$ cat src/rtl/sort_pkg.sv
// Shared definitions for the bubble-sort sequencer: FSM state encoding and
// the pass-end index helper.
package sort_pkg;

  localparam int STATE_W = 3;

  typedef enum logic [STATE_W-1:0] {
    IDLE  = 3'd0,
    ISSUE = 3'd1,
    WAIT  = 3'd2,
    NEXT  = 3'd3,
    DONE  = 3'd4,
    ERROR = 3'd5
  } sort_state_t;

  // Last compare index of a pass: each pass bubbles one more element into place.
  function automatic int pass_last_idx(input int n, input int pass);
    return n - 2 - pass;
  endfunction

endpackage

$ cat src/rtl/cas_watchdog.sv
// Cycle watchdog for a compare-and-swap sequencer: counts enabled cycles since
// the last clear and flags expiry once the count reaches TIMEOUT-1.
module cas_watchdog #(
  parameter int TIMEOUT = 16
) (
  input  logic clk,
  input  logic reset_n,
  input  logic clear,
  input  logic enable,
  output logic expire
);

  localparam int CNT_W = (TIMEOUT > 1) ? $clog2(TIMEOUT) : 1;
  localparam logic [CNT_W-1:0] LIMIT = CNT_W'(TIMEOUT - 1);

  logic [CNT_W-1:0] count_reg;

  always_ff @(posedge clk or negedge reset_n) begin
    if (!reset_n) begin
      count_reg <= '0;
    end else if (clear) begin
      count_reg <= '0;
    end else if (enable && (count_reg != LIMIT)) begin
      count_reg <= count_reg + 1'b1;
    end
  end

  assign expire = (count_reg == LIMIT);

endmodule

$ cat src/rtl/bubble_sort_ctrl.sv
// Bubble-sort sequencer driving the CAS datapath one index at a time, with
// early exit on a swap-free pass and a watchdog for a hung datapath.
module bubble_sort_ctrl
  import sort_pkg::*;
#(
  parameter int ADDR_WIDTH = 2,
  parameter int TIMEOUT    = 16
) (
  input  logic                    clk,
  input  logic                    reset_n,
  input  logic                    start,
  output logic                    busy,
  output logic                    done,
  output logic                    error,
  output logic [2*ADDR_WIDTH-1:0] cmp_count,
  output logic                    cas_start,
  output logic [ADDR_WIDTH:0]     cas_i,
  input  logic                    cas_finish,
  input  logic                    cas_we
);

  localparam int N = 2**ADDR_WIDTH;

  sort_state_t             state_reg, state_next;
  logic [ADDR_WIDTH:0]     pass_reg, pass_next;
  logic [ADDR_WIDTH:0]     cas_i_reg, cas_i_next;
  logic                    swapped_reg, swapped_next;
  logic [2*ADDR_WIDTH-1:0] cmp_count_reg, cmp_count_next;
  logic                    error_reg, error_next;
  logic                    busy_reg, done_reg, cas_start_reg;
  logic                    wd_clear, wd_enable, wd_expire;

  // The ISSUE and ERROR cycles take up two cycles of the TIMEOUT budget, so
  // busy drops exactly TIMEOUT cycles after the cas_start pulse.
  cas_watchdog #(
    .TIMEOUT(TIMEOUT - 2)
  ) u_watchdog (
    .clk    (clk),
    .reset_n(reset_n),
    .clear  (wd_clear),
    .enable (wd_enable),
    .expire (wd_expire)
  );

  always_comb begin
    state_next     = state_reg;
    pass_next      = pass_reg;
    cas_i_next     = cas_i_reg;
    swapped_next   = swapped_reg;
    cmp_count_next = cmp_count_reg;
    error_next     = error_reg;
    wd_clear       = 1'b0;
    wd_enable      = 1'b0;

    unique case (state_reg)
      IDLE: begin
        if (start) begin
          state_next     = ISSUE;
          pass_next      = '0;
          cas_i_next     = '0;
          swapped_next   = 1'b0;
          cmp_count_next = '0;
          error_next     = 1'b0;
        end
      end
      ISSUE: begin
        wd_clear   = 1'b1;
        state_next = WAIT;
      end
      WAIT: begin
        wd_enable = 1'b1;
        if (cas_we) begin
          swapped_next = 1'b1;
        end
        if (cas_finish) begin
          cmp_count_next = cmp_count_reg + 1'b1;
          state_next     = NEXT;
        end else if (wd_expire) begin
          error_next = 1'b1;
          state_next = ERROR;
        end
      end
      NEXT: begin
        if (int'(cas_i_reg) < pass_last_idx(N, int'(pass_reg))) begin
          cas_i_next = cas_i_reg + 1'b1;
          state_next = ISSUE;
        end else if (!swapped_reg || (int'(pass_reg) == N - 2)) begin
          state_next = DONE;
        end else begin
          pass_next    = pass_reg + 1'b1;
          cas_i_next   = '0;
          swapped_next = 1'b0;
          state_next   = ISSUE;
        end
      end
      DONE:    state_next = IDLE;
      ERROR:   state_next = IDLE;
      default: state_next = IDLE;
    endcase
  end

  // Outputs are registered from the next state so they line up with the state.
  always_ff @(posedge clk or negedge reset_n) begin
    if (!reset_n) begin
      state_reg     <= IDLE;
      pass_reg      <= '0;
      cas_i_reg     <= '0;
      swapped_reg   <= 1'b0;
      cmp_count_reg <= '0;
      error_reg     <= 1'b0;
      busy_reg      <= 1'b0;
      done_reg      <= 1'b0;
      cas_start_reg <= 1'b0;
    end else begin
      state_reg     <= state_next;
      pass_reg      <= pass_next;
      cas_i_reg     <= cas_i_next;
      swapped_reg   <= swapped_next;
      cmp_count_reg <= cmp_count_next;
      error_reg     <= error_next;
      busy_reg      <= (state_next != IDLE);
      done_reg      <= (state_next == DONE);
      cas_start_reg <= (state_next == ISSUE);
    end
  end

  assign busy      = busy_reg;
  assign done      = done_reg;
  assign error     = error_reg;
  assign cmp_count = cmp_count_reg;
  assign cas_start = cas_start_reg;
  assign cas_i     = cas_i_reg;

endmodule

$ cat config.mk
export PLATFORM = asap7
export DESIGN_NAME = bubble_sort_ctrl
export DESIGN_NICKNAME = d
export VERILOG_FILES = /design/src/rtl/sort_pkg.sv /design/src/rtl/cas_watchdog.sv /design/src/rtl/bubble_sort_ctrl.sv
export SDC_FILE = /design/constraint.sdc
export NUM_CORES = 1
export LEC_CHECK = 0
export BUFFER_PORTS_ARGS = -buffer_cell BUFx2_ASAP7_75t_R
export CAP_MARGIN = 10
export CORE_ASPECT_RATIO = 0.6
export CORE_MARGIN = 0.75
export CORE_UTILIZATION = 25
export CORNER = BC
export CTS_CLUSTER_DIAMETER = 20
export DETAILED_ROUTE_END_ITERATION = 16
export PLACE_DENSITY = 0.49
export SLEW_MARGIN = 10
export SYNTH_ARGS = -nofsm -noshare
export SYNTH_HDL_FRONTEND = slang
export SYNTH_SLANG_ARGS = --single-unit
export TNS_END_PERCENT = 100
$ cat constraint.sdc
# times in ps, capacitances in fF
create_clock -name clk -period 280 [get_ports clk]
set_clock_uncertainty 15 [all_clocks]
set_input_delay 14 -clock clk [delete_from_list [all_inputs] [get_ports clk]]
set_output_delay 14 -clock clk [all_outputs]
set_load 0.5 [all_outputs]
# --- After elaboration in Yosys (flattened, before gate mapping) ---
# Cells that the tools add are included.
classes:
  reduce_logical: 14
  addsub: 5
  n_mux: 28
  magnitude_cmp: 1
  n_eq_ne: 16
ops:
  columns: ["cell", "count"]
  rows:
  - ["$mux W3", 10]
  - ["$mux W4", 4]
  - ["$ne A2 B2 Y1 const B", 6]
  - ["$pmux W3 S2", 2]
  - ["$pmux W3 S4", 1]
  - ["$add A4 B1 Y4 const B", 2]
  - ["$mux W1", 8]
  - ["$pmux W4 S2", 1]
  - ["$reduce_and A4 Y1", 2]
  - ["$add A3 B1 Y3 const B", 2]
  - ["$eq A3 B1 Y1 const B", 2]
  - ["$eq A3 B2 Y1 const B", 2]
  - ["$eq A3 B3 Y1 const B", 2]
  - ["$reduce_and A3 Y1", 2]
  - ["$reduce_bool A2 Y1", 3]
  - ["$reduce_bool A3 Y1", 2]
  - ["$reduce_and A5 Y1", 1]
  - ["$eq A4 B4 Y1 const B", 1]
  - ["$lt A4 B4 Y1", 1]
  - ["$ne A4 B4 Y1 const B", 1]
  - ["$sub A2 B3 Y4 const A", 1]
  - ["$logic_not A3 Y1", 1]
  - ["$ne A3 B3 Y1 const B", 1]
  - ["$pmux W1 S3", 1]
  - ["other kinds (5)", 5]
word_totals:
  word_cells: 74
  register_bits: 22

# --- Logic depth before layout (Yosys ltp) ---
logic_depth:
  word_depth: 6
  mapped_depth: 5
  mapped_depth_nobuf: 4

# --- Hierarchy ---
# From an unflattened synthesis, not the netlist that was laid out.
hier_totals:
  hier_cells: 125
  hier_area_um2: 17.467
modules_own_cells:
  columns: ["mod", "area_per_inst_um2", "n_inst", "cells_per_inst", "seq_area_each_um2"]
  rows:
  - ["bubble_sort_ctrl", 14.041, 1, 101, 6.444]
  - ["cas_watchdog", 3.426, 1, 24, 1.516]

# --- Worst setup path before layout ---
# No wires, ideal clock.
synth_path:
  path_kind: "reg2reg"
  start: "register state_reg[0]"
  end: "register pass_reg[1]"
  stages_incl_launch_ff: 5
  t_arrival_ps: 152.1
  slack_ps: 98.1
  t_required_ps: 250.2
  setup_time_ps: 14.8
  path_cell_list: "DFFASRHQNx1 > INVx1 > AND3x2 > AND5x1 > AO221x2"
synth_between:
  elab_chain_len: 3
  elab_cells_between_ends: 8
  cone_classes: "4 x eq/ne; 1 x mux; 3 x reduce/logical"
synth_lines:
  columns: ["element", "line", "source"]
  rows:
  - ["from (decl)", "bubble_sort_ctrl.sv:24", "sort_state_t state_reg, state_next;"]
  - ["from (signal assigned)", "bubble_sort_ctrl.sv:115", "state_reg <= state_next;"]
  - ["$eq A3 B2 Y1 or $logic_not A3 Y1 (tied branches)", "bubble_sort_ctrl.sv:55", "unique case (state_reg)"]
  - ["$ne A2 B2 Y1 (no source line) or $reduce_bool A2 Y1 (tied branches)", null, null]
  - ["$reduce_and A4 Y1 (no source line)", null, null]
  - ["to (signal assigned)", "bubble_sort_ctrl.sv:116", "pass_reg <= pass_next;"]
  - ["to (decl)", "bubble_sort_ctrl.sv:25", "logic [ADDR_WIDTH:0] pass_reg, pass_next;"]
# Several ways; a longest one is shown, not always the timed one.
# A chain may end at the register's enable or synchronous reset.

# --- Final worst setup path ---
layout_path:
  start: "register state_reg[1]"
  end: "register pass_reg[1]"
# Same word-level chain as after synthesis.

==> results.md <==
* Routability cong. at 0.573
* DR WL/cell at 1.61 um
* RSZ-0062 raised after global routing: false
* Buf/Inv on CP at 1
* Synth area leader: DFFASRHQNx1
* Die Ht at 8.09 um
* Reg2reg end: pass_reg[1]$_DFFE_PN0P_
* Mean post-synth cell area at around 0.15 um^2
* Setup Buffers After CTS at 0
* Fmax at 4960 MHz
* Placed wire-length estimate at roughly 270 um
* Crit start category: register
* CTS buffer count at 3
* Slew @ Worst Pin at 74.8 ps
* Worst path slowest cell: DFFASRHQNx1
* Pwr Density at 27000 mW/mm^2
* Distinct cells, synth at 32
* Synth area leaders: DFFASRHQNx1, INVx1, AO31x2
* VDD IR max at 0.00646 V
* Seq cells post-synth at 21
* Async SR Flop Fraction at 100%
* CP max stage delay at approximately 71 ps
* Final hold slack at -0.394 ps
* Top-area cell type share of the netlist area at 44.0%
* CP Launch Point: state_reg[1]$_DFF_PN0_
* Port buffer count at 14
* Number of diodes at 0
* Antenna Nets Post-Route at 0
* Kind of critical path: register to register
* Sink Count at 21
* CTS tree: built
* Initial Utilization at 25.5%
* Ports at 16
* Leakage at 9.90 nW
* Setup Total Neg Slack at 0 ps
* Hold_buf cts at 8
* Critical-path cell list: INVx4 > AND3x2 > AND5x1 > AO221x2
* Row cnt at 24
* Routed vias/inst at between 5 and 6
* Share of layout cells above drive strength 1 at 31.7%
* Worst Setup EP: pass_reg[1]$_DFFE_PN0P_
* Clock Latency Late Sink at between 30 and 40 ps
* Slew HR at approximately 77%
* Cells after Synth at 124
* Crit path arrival time at between 200 and 250 ps
* Placed Area at 21.0 um^2
* Nets at ~170
* Final min period at 202 ps
* CP delay by family, top: flip-flops
* Final Hold Fails at 1
* Full die area at between 100 and 150 um^2
* Synth warn at 1
* Max H-tree Level at 1
* Crit. End Element: register
* Post-CTS sizing at 0
* Slew Viols, Final at 0
* Cell count after placement at 203
* Max clock buf depth at 2
* Largest net degree at the start of global routing at 22
* Area Growth Syn to Fin at 21.5%
* First-pass GRT wire length at 550 um
* Primary FF master, synth: DFFASRHQNx1
* Drt drc at 0
* Die Width at 12.5 um
* Clk root buf: BUFx4
* Stages on worst setup path at 4
* GRT Total Usage at ~4.4%
* Maxcap violations at 0
* Post-Layout Inst Area at 22.0 um^2
* Final number of setup-violating endpoints at 0
* Clock transition at path regs at between 15 and 20 ps
* DR pass1 iterations at 4
* Seq/Total Area, Yosys at 44.0%
* Reg2Reg Setup Slack at 78 ps
* Worst Reg-to-Reg Cells at 4
* Synthesized area at 18.1 um^2
* Via count at 1280
* Grt ovf at 0
* CORE AREA at 71.0 um^2
* Non-Filler Instances at 215
* Req. time, crit path at between 200 and 300 ps
* DR iter-0 viols at 55
* Vias in the first global route at 1070
* Total wire length at between 300 and 400 um
* FF-to-FF Start: state_reg[1]$_DFF_PN0_
* CP Max Fanout at 10
* Failing checks: hold timing
* HP Class: primary input to async pin
* Period Utilization, post-route at between 70 and 80%
* Status: complete, but fails checks
-- worst min path at each step --
stage | endpoint | slack [ps] | cells past startpoint
floorplan | busy$_DFF_PN0_ | -18 | 0
global placement | done$_DFF_PN0_ | 11 | 1
detailed placement | done$_DFF_PN0_ | 11 | 1
CTS | state_reg[2]$_DFF_PN0_ | 0.8 | 4
global route | state_reg[2]$_DFF_PN0_ | 2 | 4
finish | done$_DFF_PN0_ | -0.4 | 4
-- routing by layer --
metal | vias up | global-route usage [%] | wire, um
M1 | 498 | - | -
M2 | 700 | 12.6 | 176
M3 | 68 | 6.19 | 129
M4 | 14 | 1.85 | 29
M5 | 0 | 1.12 | 10
M6 | 0 | 0 | 0
M7 | - | 0 | 0
-- power breakdown --
group / leakage [nW] / switching, W / internal [W]
clock: 0.272 / 0.0000347 / 0.0000304
sequential: 2.27 / 0.0000537 / 0.000154
combinational: 7.35 / 0.000161 / 0.000159
total: 9.90 / 0.000249 / 0.000343
-- final cells by class --
cell class              count  area, um^2
multi-input cells          75        8.63
fillers                   350        49.0
inverters                  23        1.05
tie cells                  22       0.962
well taps                  48        1.40
repair buffers             22        1.60
flip-flops and latches     21        7.96
clock buffers               4       0.379
-- cells by family after synthesis --
family                 Yosys count  synth area share [%]
AO/OA/AOI/OAI                   30                  22.3
XOR/XNOR                         1                 0.886
buffers and inverters           26                  7.82
flip-flops                      21                  44.0
other                            2                 0.483
AND/OR/NAND/NOR                 44                  24.5
-- placed cells by master, fill, tap and decap left out, types with 4 or more instances in the layout --
| cell | count |
|---|---|
| AND2x2 | 5 |
| AND2x4 | 4 |
| AND3x1 | 5 |
| AND5x1 | 4 |
| AO21x1 | 7 |
| BUFx2 | 23 |
| DFFASRHQNx1 | 21 |
| INVx1 | 22 |
| NAND2x1 | 4 |
| OAI21x1 | 5 |
| OR3x1 | 8 |
| TIEHIx1 | 21 |
-- cells in the mapped netlist (3+ instances only) --
cell type and instances:
INVx1 22, DFFASRHQNx1 21, OR3x1 8, AO21x1 7, AND2x2 5, AND3x1 5, OAI21x1 5, AND2x4 4
AND5x1 4, NAND2x1 4, AND4x1 3, AO31x2 3, NOR2x1 3, OA211x2 3, OA31x2 3, OR4x1 3
-- tightest hold or removal path, stage by stage --
cell	delay (ps)
BUFx2	10
BUFx2	11
BUFx2	11
BUFx2	33
-- metrics by stage --
stage / utilization, % / power, W / hold slack [ps] / setup slack [ps]
2_1_floorplan: - / 0.000480 / -17.9 / 98.1
3_3_place_gp: 29.6 / 0.000530 / 11.4 / 83.7
3_5_place_dp: 29.6 / 0.000529 / 10.8 / 81.5
4_1_cts: 31.0 / 0.000595 / 0.770 / 79.5
5_1_grt: 31.0 / 0.000618 / 1.89 / 73.7
6_report: 31.0 / 0.000593 / -0.394 / 78.2
Power figures use the tool's default switching activity.
